**src/rtl/fifo_rr_arbiter.sv**
```systemverilog
// Round-robin burst arbiter: drains NUM_PORTS ingress FIFOs, up to MAX_BURST
// words per grant, into one registered valid/ready channel tagged with the source port.
module fifo_rr_arbiter #(
  parameter int unsigned NUM_PORTS  = 4,
  parameter int unsigned DATA_WIDTH = 8,
  parameter int unsigned MAX_BURST  = 4,
  localparam int unsigned PW = (NUM_PORTS > 1) ? $clog2(NUM_PORTS) : 1
) (
  input  logic                            clk,
  input  logic                            rst_n,
  input  logic [NUM_PORTS-1:0]            fifo_empty,
  input  logic [NUM_PORTS*DATA_WIDTH-1:0] fifo_rd_data,
  output logic [NUM_PORTS-1:0]            fifo_rd_en,
  output logic                            out_valid,
  input  logic                            out_ready,
  output logic [DATA_WIDTH-1:0]           out_data,
  output logic [PW-1:0]                   out_port,
  output logic                            busy
);

  localparam int unsigned BCW = $clog2(MAX_BURST + 1);

  typedef enum logic {ST_IDLE = 1'b0, ST_GRANT = 1'b1} state_e;

  state_e                state_q, state_d;
  logic [PW-1:0]         rr_ptr_q, rr_ptr_d;
  logic [PW-1:0]         cur_q, cur_d;
  logic [BCW-1:0]        burst_cnt_q, burst_cnt_d;
  logic                  out_valid_q, out_valid_d;
  logic [DATA_WIDTH-1:0] out_data_q, out_data_d;
  logic [PW-1:0]         out_port_q, out_port_d;

  logic                  can_load_c;
  logic                  any_req_c;
  logic                  cur_empty_c;
  logic                  pop_c;
  logic                  last_c;
  logic                  dry_c;
  logic [PW-1:0]         sel_c;
  logic [PW-1:0]         cur_inc_c;
  logic [DATA_WIDTH-1:0] cur_word_c;
  logic [31:0]           scan_idx;

  // Head word and empty flag of the currently granted port
  always_comb begin
    cur_empty_c = 1'b1;
    cur_word_c  = '0;
    for (int unsigned i = 0; i < NUM_PORTS; i++) begin
      if (cur_q == PW'(i)) begin
        cur_empty_c = fifo_empty[PW'(i)];
        cur_word_c  = fifo_rd_data[i*DATA_WIDTH +: DATA_WIDTH];
      end
    end
  end

  // First non-empty port scanning upward from rr_ptr, modulo NUM_PORTS
  always_comb begin
    any_req_c = 1'b0;
    sel_c     = rr_ptr_q;
    scan_idx  = '0;
    for (int unsigned k = 0; k < NUM_PORTS; k++) begin
      scan_idx = (32'(rr_ptr_q) + k) % NUM_PORTS;
      if (!any_req_c && !fifo_empty[PW'(scan_idx)]) begin
        any_req_c = 1'b1;
        sel_c     = PW'(scan_idx);
      end
    end
  end

  assign cur_inc_c = (cur_q == PW'(NUM_PORTS - 1)) ? '0 : cur_q + PW'(1);

  always_ff @(posedge clk or negedge rst_n) begin
    if (!rst_n) begin
      state_q <= ST_IDLE;
    end else begin
      state_q <= state_d;
    end
  end

  always_comb begin
    state_d = state_q;
    unique case (state_q)
      ST_IDLE:  if (any_req_c)       state_d = ST_GRANT;
      ST_GRANT: if (last_c || dry_c) state_d = ST_IDLE;
    endcase
  end

  // Pop strobe and burst-exit decode, valid only in GRANT
  always_comb begin
    busy       = 1'b0;
    pop_c      = 1'b0;
    dry_c      = 1'b0;
    fifo_rd_en = '0;
    can_load_c = !out_valid_q || out_ready;
    if (state_q == ST_GRANT) begin
      busy  = 1'b1;
      pop_c = can_load_c && !cur_empty_c;
      dry_c = can_load_c && cur_empty_c;
    end
    last_c = pop_c && (burst_cnt_q == BCW'(MAX_BURST - 1));
    for (int unsigned i = 0; i < NUM_PORTS; i++) begin
      fifo_rd_en[PW'(i)] = pop_c && (cur_q == PW'(i));
    end
  end

  always_comb begin
    rr_ptr_d    = rr_ptr_q;
    cur_d       = cur_q;
    burst_cnt_d = burst_cnt_q;
    out_valid_d = out_valid_q;
    out_data_d  = out_data_q;
    out_port_d  = out_port_q;
    if (state_q == ST_IDLE && any_req_c) begin
      cur_d       = sel_c;
      burst_cnt_d = '0;
    end
    if (pop_c) begin
      burst_cnt_d = burst_cnt_q + BCW'(1);
      out_valid_d = 1'b1;
      out_data_d  = cur_word_c;
      out_port_d  = cur_q;
    end else if (out_valid_q && out_ready) begin
      out_valid_d = 1'b0;
    end
    // Granted port drops to lowest priority on every burst exit
    if (last_c || dry_c) begin
      rr_ptr_d = cur_inc_c;
    end
  end

  always_ff @(posedge clk or negedge rst_n) begin
    if (!rst_n) begin
      rr_ptr_q    <= '0;
      cur_q       <= '0;
      burst_cnt_q <= '0;
      out_valid_q <= 1'b0;
      out_data_q  <= '0;
      out_port_q  <= '0;
    end else begin
      rr_ptr_q    <= rr_ptr_d;
      cur_q       <= cur_d;
      burst_cnt_q <= burst_cnt_d;
      out_valid_q <= out_valid_d;
      out_data_q  <= out_data_d;
      out_port_q  <= out_port_d;
    end
  end

  assign out_valid = out_valid_q;
  assign out_data  = out_data_q;
  assign out_port  = out_port_q;

endmodule

```
**config.mk**
```make
export PLATFORM = asap7
export DESIGN_NAME = fifo_rr_arbiter
export DESIGN_NICKNAME = d
export VERILOG_FILES = /design/src/rtl/fifo_rr_arbiter.sv
export SDC_FILE = /design/constraint.sdc
export NUM_CORES = 1
export LEC_CHECK = 0
export BUFFER_PORTS_ARGS = -buffer_cell BUFx2_ASAP7_75t_R
export CAP_MARGIN = 20
export CELL_PAD_IN_SITES_DETAIL_PLACEMENT = 0
export CELL_PAD_IN_SITES_GLOBAL_PLACEMENT = 1
export CORE_ASPECT_RATIO = 0.9
export CORE_MARGIN = 1
export CORE_UTILIZATION = 38
export CORNER = TC
export DETAILED_ROUTE_END_ITERATION = 6
export GPL_ROUTABILITY_DRIVEN = 0
export PLACE_DENSITY_LB_ADDON = 0.1
export SLEW_MARGIN = 20
export SYNTH_ARGS = -nofsm -noshare
export SYNTH_HDL_FRONTEND = slang
export SYNTH_SLANG_ARGS = --single-unit
```
**constraint.sdc**
```tcl
# times in ps, capacitances in fF
create_clock -name clk -period 305 [get_ports clk]
set_input_delay 30.5 -clock clk [delete_from_list [all_inputs] [get_ports clk]]
set_output_delay 30.5 -clock clk [all_outputs]
set_load 5 [all_outputs]
```
After elaboration in Yosys (flattened, before gate mapping)
Index checks and enable logic that the tools add are counted.
- output and inout bits: 16
- flip-flop bits (word level): 19
- input bits: 39
- muxes and demuxes: 34
- bitwise operators: 1
- equality and inequality tests: 4
- reductions and logical operators: 24
- add/subtract/negate cells: 5
- magnitude comparators: 4
- operators by type and width (operator ; count):
    two-way mux 8 bit ; 4
    two-way mux 1 bit ; 19
    logical AND 1 bit ; 12
    < comparator 2 x 3 -> 1 bit (second input constant) ; 4
    binary-select mux 1 bit (select 2 bit) ; 4
    two-way mux 2 bit ; 4
    zero test 1 bit ; 7
    two-way mux 3 bit ; 2
    adder 2 x 1 -> 2 bit (second input constant) ; 2
    adder 2 bit (second input constant) ; 2
    == test 2 bit (second input constant) ; 2
    nonzero test 2 bit ; 2
    adder 3 x 1 -> 3 bit (second input constant) ; 1
    == test 3 x 2 -> 1 bit (second input constant) ; 1
    == test 2 x 1 -> 1 bit (second input constant) ; 1
    zero test 2 bit ; 1
    logical OR 1 bit ; 2
    case mux 1 bit (2 select lines) ; 1
    NOT 1 bit ; 1

Logic depth before layout (Yosys ltp)
Gate-level depths: netlist (run 1).
- word-level depth: 15
- depth in mapped cells: 7
- mapped depth without buffers: 5

Worst setup path after synthesis (run 1)
No wires, ideal clock.
- path type: reg2out
- start point: reg cur_q[1]
- end point: out fifo_rd_en[0]
- arrival: 230.4 ps
- slack: 44.1 ps
- path buffers: 3
- cell stages (with the launch flop): 7
- required time: 274.5 ps
- cells stage by stage: DFFASRHQNx1 -> BUFx6f -> BUFx6f -> OA211x2 -> OA21x2 -> BUFx3 -> AND3x1
- word-level cells in the longest chain between the ends: 9
- elaborated cells between the ends (all ways): 12
- those cells by class: eq/ne: 3; mux: 5; reduce/logical: 4
- RTL lines (what ; RTL line ; text):
    from (decl) ; 27 ; logic [PW-1:0] cur_q, cur_d;
    from (signal assigned) ; 141 ; cur_q <= cur_d;
    zero test 2 bit ; 49, 102 ;
    two-way mux 1 bit (4 in a row) ; 49 ; if (cur_q == PW'(i)) begin
    zero test 1 bit ; 97 ; pop_c = can_load_c && !cur_empty_c;
    logical AND 1 bit ; 97 ;
    two-way mux 1 bit ; 95 ; if (state_q == ST_GRANT) begin
    logical AND 1 bit * ; 102 ; fifo_rd_en[PW'(i)] = pop_c && (cur_q == PW'(i));
    to (decl) ; 13 ; output logic [NUM_PORTS-1:0] fifo_rd_en,
Mark *: on every way between the ends. The rest lies on a longest branch, timed or not.

Worst setup path in the final report (run 1)
- start point: reg cur_q[1]
- end point: out fifo_rd_en[1]
- word-level cells in the longest chain between the ends: 9
- elaborated cells between the ends (all ways): 12
- those cells by class: eq/ne: 3; mux: 5; reduce/logical: 4
- RTL lines (what ; RTL line):
    zero test 2 bit ; 49
    two-way mux 1 bit (4 in a row) ; 49
    zero test 1 bit ; 97
    logical AND 1 bit ; 97
    two-way mux 1 bit ; 95
    logical AND 1 bit * ; 102
Marked as above.

==> flow_summary_export.csv, run 1 <==
group,metric,value,unit
power_and_ir_drop,power.leakage,20.9,nW
final_layout,fin_nets,291,
final_layout,antenna_cells,0,
power_and_ir_drop,powerDensity,22900,nW/µm²
clocking,cts_inserted_buffers,3,
drt,ant_nets,0,
logic_synthesis,synthCells,169,
critical_path,critPathArrivalTime,270,ps
logic_synthesis,synth.distinct_cells,23,
timing,hold_viol_final,0,
power_and_ir_drop,switching_share,41.7,%
logic_synthesis,synth_ff_type,"DFFASRHQNx1",
critical_path,r2r-start,"cur_q[1]$_DFFE_PN0P_",
global_route,grt_pass1_vias,1709,
critical_path,critPathKind,"reg -> out",
logic_synthesis,synth_common_cells,"AO21x1, INVx1, DFFASRHQNx1, AND2x2, OR2x2",
floorplan,core_area,51.8,µm²
place,dp_cells,286,
clocking,insertion_delay,47,ps
place,port_buffers,54,
logic_synthesis,synth_top_area_share,35.3,%
critical_path,crit_required,275,ps
floorplan,rows,25,
timing,final.period_utilization,98.5,%
power_and_ir_drop,p_sw,0.000263,W
run_status,outcome,"complete, no violations",
logic_synthesis,synth_top_area_cell,"DFFASRHQNx1",
timing,fin_crit,301,ps
timing,fmax,3330,MHz
logic_synthesis,yosysMostFrequentCell,"AO21x1",
logic_synthesis,seq_area_frac_synth,35.3,%
clocking,path_clk_slew,37,ps
place,dp_hpwl,370,µm
drt,firstDrtPassIters,3,
power_and_ir_drop,p_comb_share,69.0,%
clocking,clock_path_buffers,2,
critical_path,start_kind,"flop",
final_layout,area_delta_synth_final,35.5,%
power_and_ir_drop,peakVddDrop,0.00512,V
final_layout,regArea,7.20,µm²
power_and_ir_drop,seq_power_share,23.5,%
place,pre_cts_ws,22.9,ps
drt,wire_per_inst,1.53,µm
logic_synthesis,synthTopCellsByArea,"DFFASRHQNx1, AO21x1, AND2x2",
worst_hold_path,min_path_type,"in -> async",
global_route,grt_pass1_wl,737,µm
timing,finalSetupTns,0,ps
final_layout,fin_util,53.4,%
timing,relSlewSlack,73.2,%
final_layout,final_layout_size_suffix_gt1_share,53.4,%
power_and_ir_drop,p_int,0.000369,W
timing,setup_slack,4.47,ps
floorplan,io_pins,55,
timing,rsz0062_at_grt,"true",
timing,slew_violations,0,
clocking,cts_tree,"done",
final_layout,nFillCells,284,
drt,drc_errors,0,
logic_synthesis,syn_area,20.4,µm²
critical_path,crit_start,"cur_q[1]$_DFFE_PN0P_",
drt,routed_wl,460,µm
global_route,grt_max_degree,21,
global_route,gr-total-overflow,0,
floorplan,dieArea,87.0,µm²
flow_run,drv_cap,0,
clocking,clkSinkCount,19,
logic_synthesis,ys_warn_count,1,
timing,setup_viol,0,
clocking,htreeDepth,1,
floorplan,die_y,8.95,µm
floorplan,die_w,9.72,µm
logic_synthesis,synth-seq-cells,19,
power_and_ir_drop,pwr-share-clk,7.6,%
global_route,grt.total_usage,6.55,%
critical_path,cp_max_fo,7,
critical_path,endpoint_kind,"primary output",
logic_synthesis,avgSynthCellArea,0.121,µm²
critical_path,rrSetupSlack,14,ps
final_layout,multi_input_area,11.3,µm²
drt,via_per_inst,5.86,
floorplan,start_util,39.4,%
timing,tightest_slew,85.7,ps
logic_synthesis,async_flop_share,100,%
drt,vias,1765,
timing,fin_skew,5.77,ps
clocking,cts-root-buf,"BUFx2",
drt,first_iter_violations,27,
final_layout,stdcell_count,301,
[flip-flops by register name, indices dropped and copies added, names as in the netlist]
name	cells
out_data	8
out_port	2
burst_cnt_q	3
out_valid	1
rr_ptr_q	2
state_q	1
cur_q	2
[layout by cell type, fill, tap and decap left out, drive strengths merged]
master and n:
AND2 18, AND3 7, AND4 1, AO21 31, AOI21 2, AOI221 1
BUF 74, DFFASRHQN 19, INV 21, NAND2 9, NOR2 5, OA21 7
OA211 11, OAI21 3, OAI22 1, OR2 14, OR3 3, OR4 4
TIEHI 19, XOR2 1
[path summary, 6_finish.rpt]
kind / depth (start not counted) / end
max: 6 / fifo_rd_en[1]
min: 2 / burst_cnt_q[1]$_DFFE_PN0P_
max reg2reg: 8 / out_data[0]$_DFFE_PN0P_
min reg2reg: 1 / burst_cnt_q[2]$_DFFE_PN0P_
max in group asynchronous: 2 / out_data[5]$_DFFE_PN0P_
min in group clk: 3 / cur_q[1]$_DFFE_PN0P_
[what timing repair did]
item	in CTS	in global routing
setup buffers	8	2
setup endpoints to repair	4	4
hold buffers	1	0
resized for setup	4	2
endpoints found under the hold margin	19	0
pin swaps	6	4
[area by class of cell]
type                       instances  area share, %
sequential                        19           26.1
inverter                          21           3.43
timing repair buffer              70           19.7
tap                               50           5.28
tie                               19           3.01
clock buffer                       4           1.53
multi-input combinational        118           41.0
[cells by family after synthesis]
logic type | count (synthesis) | share of synthesized area, %
AND/OR/NAND/NOR | 61 | 26.5
other | 1 | 0.214
buffers and inverters | 31 | 8.93
AO/OA/AOI/OAI | 56 | 28.2
XOR/XNOR | 1 | 0.786
flip-flops | 19 | 35.3
[through the flow]
stage,power [W],area (µm²),hold slack (ps)
detailed placement,0.000553,26.2,45.9
global placement,0.000550,26.2,45.1
global route,0.000654,27.6,1.62
CTS,0.000627,27.4,1.98
finish,0.000632,27.6,0.698
floorplan,0.000494,21.2,9.34
[power groups by stage]
stage	clock (W)	sequential, W	combinational [W]
after floorplan	0	0.000143	0.000350
after global placement	0	0.000154	0.000396
after detailed placement	0	0.000154	0.000399
after CTS	0.0000487	0.000149	0.000430
after global routing	0.0000501	0.000150	0.000454
final	0.0000477	0.000148	0.000436
[critical path, cell delays in order (launching register included)]
cell         delay [ps]
DFFASRHQNx1          68
BUFx3                28
NAND2x1              11
OA211x2              29
OA21x2               33
AND3x1               28
BUFx3                24
[routing by layer]
layer	up-vias	wire, µm	GRT usage [%]
M4	31	46	2.75
M6	0	0	0
M2	897	189	15.5
M1	709	-	-
M7	-	0	0
M5	0	33	3.27
M3	128	190	10.8
Power figures use the tool's default switching activity.
==> run 2, diff against run 1 <==
--- a/config.mk
+++ b/config.mk
@@ -16,6 +16,7 @@
 export DETAILED_ROUTE_END_ITERATION = 6
 export GPL_ROUTABILITY_DRIVEN = 0
 export PLACE_DENSITY_LB_ADDON = 0.1
+export REMOVE_ABC_BUFFERS = 1
 export SLEW_MARGIN = 20
 export SYNTH_ARGS = -nofsm -noshare
 export SYNTH_HDL_FRONTEND = slang
==> flow_summary_export.csv, run 2 (synthesis results as in run 1) <==
group,metric,value,unit
run_status,outcome,"complete, no violations",
final_layout,fin_nets,293,
final_layout,antenna_cells,0,
timing,fmax,3330,MHz
critical_path,start_kind,"flop",
clocking,clock_path_buffers,2,
critical_path,r2r-start,"cur_q[0]$_DFFE_PN0P_",
critical_path,critPathArrivalTime,270,ps
place,port_buffers,54,
critical_path,cp_max_fo,5,
final_layout,final_layout_size_suffix_gt1_share,53.8,%
place,dp_hpwl,376,µm
critical_path,cp_slowest_stage_delay,68,ps
worst_hold_path,min_path_type,"in -> async",
power_and_ir_drop,powerDensity,22700,nW/µm²
global_route,grt_busiest_layer,"M2",
critical_path,endpoint_kind,"primary output",
final_layout,largest_reg_flops,8,
drt,drc_errors,0,
critical_path,ff2ff_path_depth,7,
clocking,cts_inserted_buffers,3,
drt,routed_wl,490,µm
global_route,grtUsagem4,2.47,%
global_route,use_m3,13.7,%
clocking,insertion_delay,47,ps
drt,vias,1800,
timing,final.period_utilization,98.6,%
drt,wl_m3,228,µm
floorplan,start_util,39.4,%
drt,m4_length,42,µm
timing,setup_viol,0,
clocking,htreeDepth,1,
timing,fin_skew,4.83,ps
place,pre_cts_ws,10.7,ps
floorplan,io_pins,55,
critical_path,worstPathCellList,"BUFx3 > INVx1 > OA211x2 > OA21x2 > AND3x1 > BUFx3",
drt,wire_per_inst,1.62,µm
global_route,gr-total-overflow,0,
global_route,grt_use_m2,14.1,%
critical_path,crit_required,275,ps
flow_run,drv_cap,0,
floorplan,core_area,51.8,µm²
timing,fin_crit,301,ps
critical_path,worst-path-buf-inv,3,
clocking,path_clk_slew,37,ps
critical_path,crit_path_frequent_cell,"BUFx3",
floorplan,dieArea,87.0,µm²
final_layout,nFillCells,327,
timing,setup_slack,4.30,ps
final_layout,layout_commonest_cell,"BUFx2",
clocking,cts_tree,"done",
final_layout,fin_util,53.5,%
power_and_ir_drop,peakVddDrop,0.00387,V
global_route,grt_max_degree,20,
timing,slew_violations,0,
final_layout,mostFrequentLayoutCells,"BUFx2, AO21x1, INVx1",
critical_path,crit_family,"flip-flops",
critical_path,critPathKind,"reg -> out",
critical_path,rrSetupSlack,33,ps
power_and_ir_drop,power.leakage,20.9,nW
critical_path,cp.depth,6,
final_layout,area_delta_synth_final,35.7,%
drt,first_iter_violations,24,
timing,hold_viol_final,0,
timing,tightest_slew,87.8,ps
clocking,clkSinkCount,19,
clocking,cts-root-buf,"BUFx2",
global_route,grt_pass1_vias,1729,
floorplan,die_w,9.72,µm
timing,relSlewSlack,72.6,%
timing,rsz0062_at_grt,"true",
drt,drt-m2-wl,188,µm
global_route,grt.total_usage,6.94,%
drt,ant_nets,0,
floorplan,rows,25,
critical_path,endpoint,"fifo_rd_en[1]",
global_route,grt_pass1_wl,765,µm
drt,firstDrtPassIters,2,
drt,via_per_inst,5.94,
critical_path,regToRegEndpoint,"out_data[2]$_DFFE_PN0P_",
floorplan,die_y,8.95,µm
critical_path,crit_path_top_delay_cell,"DFFASRHQNx1",
critical_path,crit_start,"cur_q[0]$_DFFE_PN0P_",
run 2: changes by cell type in the layout (fill, tap and decap cells not counted):
cell,previous run,this run
INVx2,0,1
BUFx3,18,19
BUFx10,1,0
OA21x2,7,8
BUFx2,54,55
INVx3,1,0
run 2: layout make-up:
class	instances	area, µm²	area share (%)
Timing Repair Buffer	71	5.53	20.0
Inverter	21	0.933	3.37
Multi-Input combinational cell	119	11.4	41.3
Tap cell	50	1.46	5.27
Clock buffer	4	0.292	1.05
Sequential cell	19	7.20	26.0
Tie cell	19	0.831	3.00
run 2: what timing repair did:
action	in CTS	in global routing
setup buffers	5	4
hold buffers	1	0
pin swaps	1	4
cloned	1	0
hold endpoints to repair	19	0
resized for setup	5	0
endpoints found under the setup margin	4	4
run 2: worst min path at each step:
stage,from,endpoint,slack (ps),depth (start not counted)
final,rst_n,out_valid$_DFFE_PN0P_,2,2
after global placement,rst_n,out_valid$_DFFE_PN0P_,46,1
after global routing,rst_n,out_valid$_DFFE_PN0P_,4,2
after floorplan,rst_n,burst_cnt_q[0]$_DFFE_PN0P_,9,0
after CTS,rst_n,out_valid$_DFFE_PN0P_,4,2
after detailed placement,rst_n,out_valid$_DFFE_PN0P_,47,1
run 2: per-stage QoR:
| stage | instances | power, W | hold slack (ps) | setup TNS [ps] | cell area [µm²] |
|---|---|---|---|---|---|
| finish | 303 | 0.000628 | 2.03 | 0 | 27.7 |
| CTS | 299 | 0.000620 | 4.30 | 0 | 27.3 |
| floorplan | 177 | 0.000467 | 9.34 | -237 | 20.3 |
| detailed placement | 288 | 0.000559 | 47.0 | 0 | 26.3 |
| global route | 303 | 0.000650 | 3.96 | -10.0 | 27.7 |
| global placement | 288 | 0.000554 | 46.4 | 0 | 26.3 |
run 2: per-layer routing:
metal | part of all wire [%] | up-vias
M1 | - | 715
M4 | 8.6 | 32
M2 | 38 | 942
M7 | 0 | -
M5 | 6.3 | 0
M6 | 0 | 0
M3 | 47 | 111
run 2: power breakdown:
part / switching (W) / internal (W)
Clock: 0.0000241 / 0.0000134
Combinational: 0.000224 / 0.000224
Sequential: 0.0000187 / 0.000124
==> run 3, diff against run 2 <==
--- a/config.mk
+++ b/config.mk
@@ -14,7 +14,7 @@
 export CORE_UTILIZATION = 38
 export CORNER = TC
 export DETAILED_ROUTE_END_ITERATION = 6
-export GPL_ROUTABILITY_DRIVEN = 0
+export GPL_ROUTABILITY_DRIVEN = 1
 export PLACE_DENSITY_LB_ADDON = 0.1
 export REMOVE_ABC_BUFFERS = 1
 export SLEW_MARGIN = 20
==> constraint.sdc (replaced) <==
# times in ps, capacitances in fF
create_clock -name clk -period 340 [get_ports clk]
set_input_delay 34 -clock clk [delete_from_list [all_inputs] [get_ports clk]]
set_output_delay 34 -clock clk [all_outputs]
set_load 5 [all_outputs]
==> flow_summary_export.csv, run 3 (synthesis results as in run 1) <==
group,metric,value,unit
drt,vias,1750,
floorplan,start_util,39.4,%
power_and_ir_drop,peakVddDrop,0.00385,V
timing,finalSetupTns,0,ps
critical_path,cp_max_fo,13,
floorplan,dieArea,87.0,µm²
critical_path,critPathKind,"reg -> out",
global_route,grt.total_usage,6.94,%
global_route,grt_pass1_vias,1772,
critical_path,regToRegEndpoint,"out_data[1]$_DFFE_PN0P_",
power_and_ir_drop,power.leakage,19.5,nW
critical_path,ff2ff_path_depth,6,
power_and_ir_drop,p_sw,0.000231,W
run_status,outcome,"complete, no violations",
final_layout,area_delta_synth_final,31.0,%
power_and_ir_drop,switching_share,42.9,%
final_layout,fin_util,51.6,%
critical_path,crit_required,306,ps
place,port_buffers,54,
critical_path,rrSetupSlack,63,ps
global_route,gr-total-overflow,0,
critical_path,crit_start,"cur_q[1]$_DFFE_PN0P_",
power_and_ir_drop,totalPowerFinal,0.000539,W
timing,setup_slack,16.8,ps
global_route,grt_pass1_wl,766,µm
clocking,cts-root-buf,"BUFx2",
place,dp_cells,285,
critical_path,start_kind,"flop",
final_layout,stdcell_count,292,
place,place.gp.congestion,0.506,
worst_hold_path,min_path_type,"in -> async",
final_layout,final_layout_size_suffix_gt1_share,51.7,%
final_layout,mostFrequentLayoutCells,"BUFx2, AO21x1, INVx1",
timing,fmax,3090,MHz
timing,relSlewSlack,71.2,%
timing,rsz0062_at_grt,"false",
drt,first_iter_violations,22,
place,pre_cts_ws,52.2,ps
critical_path,endpoint,"fifo_rd_en[1]",
floorplan,core_area,51.8,µm²
flow_run,drv_cap,0,
critical_path,cp_slowest_stage_delay,84,ps
timing,hold_viol_final,0,
critical_path,crit_path_top_delay_cell,"DFFASRHQNx1",
final_layout,antenna_cells,0,
timing,final.period_utilization,95.1,%
timing,setup_viol,0,
critical_path,critPathArrivalTime,289,ps
clocking,cts_inserted_buffers,3,
drt,via_per_inst,5.99,
floorplan,rows,25,
clocking,clkSinkCount,19,
power_and_ir_drop,p_comb_share,67.1,%
floorplan,die_y,8.95,µm
drt,ant_nets,0,
final_layout,largest_reg_flops,8,
critical_path,endpoint_kind,"primary output",
drt,routed_wl,475,µm
global_route,grt_max_degree,20,
clocking,cts_tree,"done",
power_and_ir_drop,pwr-share-clk,8.1,%
timing,fin_skew,4.13,ps
critical_path,r2r-start,"cur_q[1]$_DFFE_PN0P_",
timing,tightest_slew,92.3,ps
place,dp_hpwl,376,µm
clocking,path_clk_slew,36,ps
critical_path,worstPathCellList,"NAND2x1 > OA211x2 > OA21x2 > AND3x1 > BUFx2",
power_and_ir_drop,powerDensity,20200,nW/µm²
power_and_ir_drop,seq_power_share,24.8,%
power_and_ir_drop,p_int,0.000308,W
drt,firstDrtPassIters,4,
floorplan,die_w,9.72,µm
clocking,htreeDepth,1,
final_layout,layout_commonest_cell,"BUFx2",
timing,slew_violations,0,
timing,fin_crit,323,ps
final_layout,fin_nets,282,
drt,drc_errors,0,
clocking,clock_path_buffers,2,
clocking,insertion_delay,47,ps
drt,wire_per_inst,1.63,µm
floorplan,io_pins,55,
[run 3: cell count changes in the layout (fill, tap and decap cells not counted), sizes merged]
cell  delta
BUF     -10
OA21     -1
[run 3: repair_timing]
item,CTS,global route
resized for setup,0,1
setup buffers,0,2
endpoints found under the hold margin,19,0
hold buffers,1,0
endpoints found under the setup margin,0,4
[run 3: power by group through the flow]
stage / combinational [W] / sequential, W / clock, W
6_report: 0.000362 / 0.000134 / 0.0000436
5_1_grt: 0.000380 / 0.000136 / 0.0000461
4_1_cts: 0.000357 / 0.000135 / 0.0000446
3_5_place_dp: 0.000356 / 0.000138 / 0
3_3_place_gp: 0.000351 / 0.000137 / 0
2_1_floorplan: 0.000273 / 0.000145 / 0
[run 3: worst min-delay path by stage]
stage	start	slack (ps)	endpoint
floorplan	rst_n	13	burst_cnt_q[0]$_DFFE_PN0P_
finish	rst_n	6	burst_cnt_q[2]$_DFFE_PN0P_
CTS	rst_n	6	burst_cnt_q[2]$_DFFE_PN0P_
detailed placement	rst_n	50	out_valid$_DFFE_PN0P_
global placement	rst_n	50	out_valid$_DFFE_PN0P_
global route	rst_n	6	out_data[4]$_DFFE_PN0P_
[run 3: metrics by stage]
step / hold slack (ps) / area, µm²
6_report: 6.10 / 26.7
5_1_grt: 6.10 / 26.7
4_1_cts: 5.90 / 26.5
3_5_place_dp: 49.6 / 26.0
3_3_place_gp: 49.6 / 26.0
2_1_floorplan: 12.8 / 20.3
[run 3: cell type report]
cell class              instances  area [µm²]
well taps                      50        1.46
clock buffers                   4       0.423
inverters                      21       0.933
tie cells                      19       0.831
flip-flops and latches         19        7.20
fillers                       308        25.0
multi-input cells             118        11.3
repair buffers                 61        4.53
[run 3: per-layer routing]
layer  wire length (µm)  vias to the layer above  part of all wire, %  global-route usage [%]
M5                   34                        0                  7.2                    3.72
M1                    -                      691                    -                       -
M2                  172                      907                   36                    13.5
M7                    0                        -                    0                       0
M3                  226                      119                   48                    14.3
M4                   42                       33                  8.8                    2.38
M6                    0                        0                    0                       0
[run 3: critical path, delay by kind of cell, from the launching register on]
| family | cells | cell delay (ps) |
|---|---|---|
| flops | 1 | 84 |
| compound gates | 2 | 76 |
| simple gates | 2 | 52 |
| buf+inv | 1 | 28 |
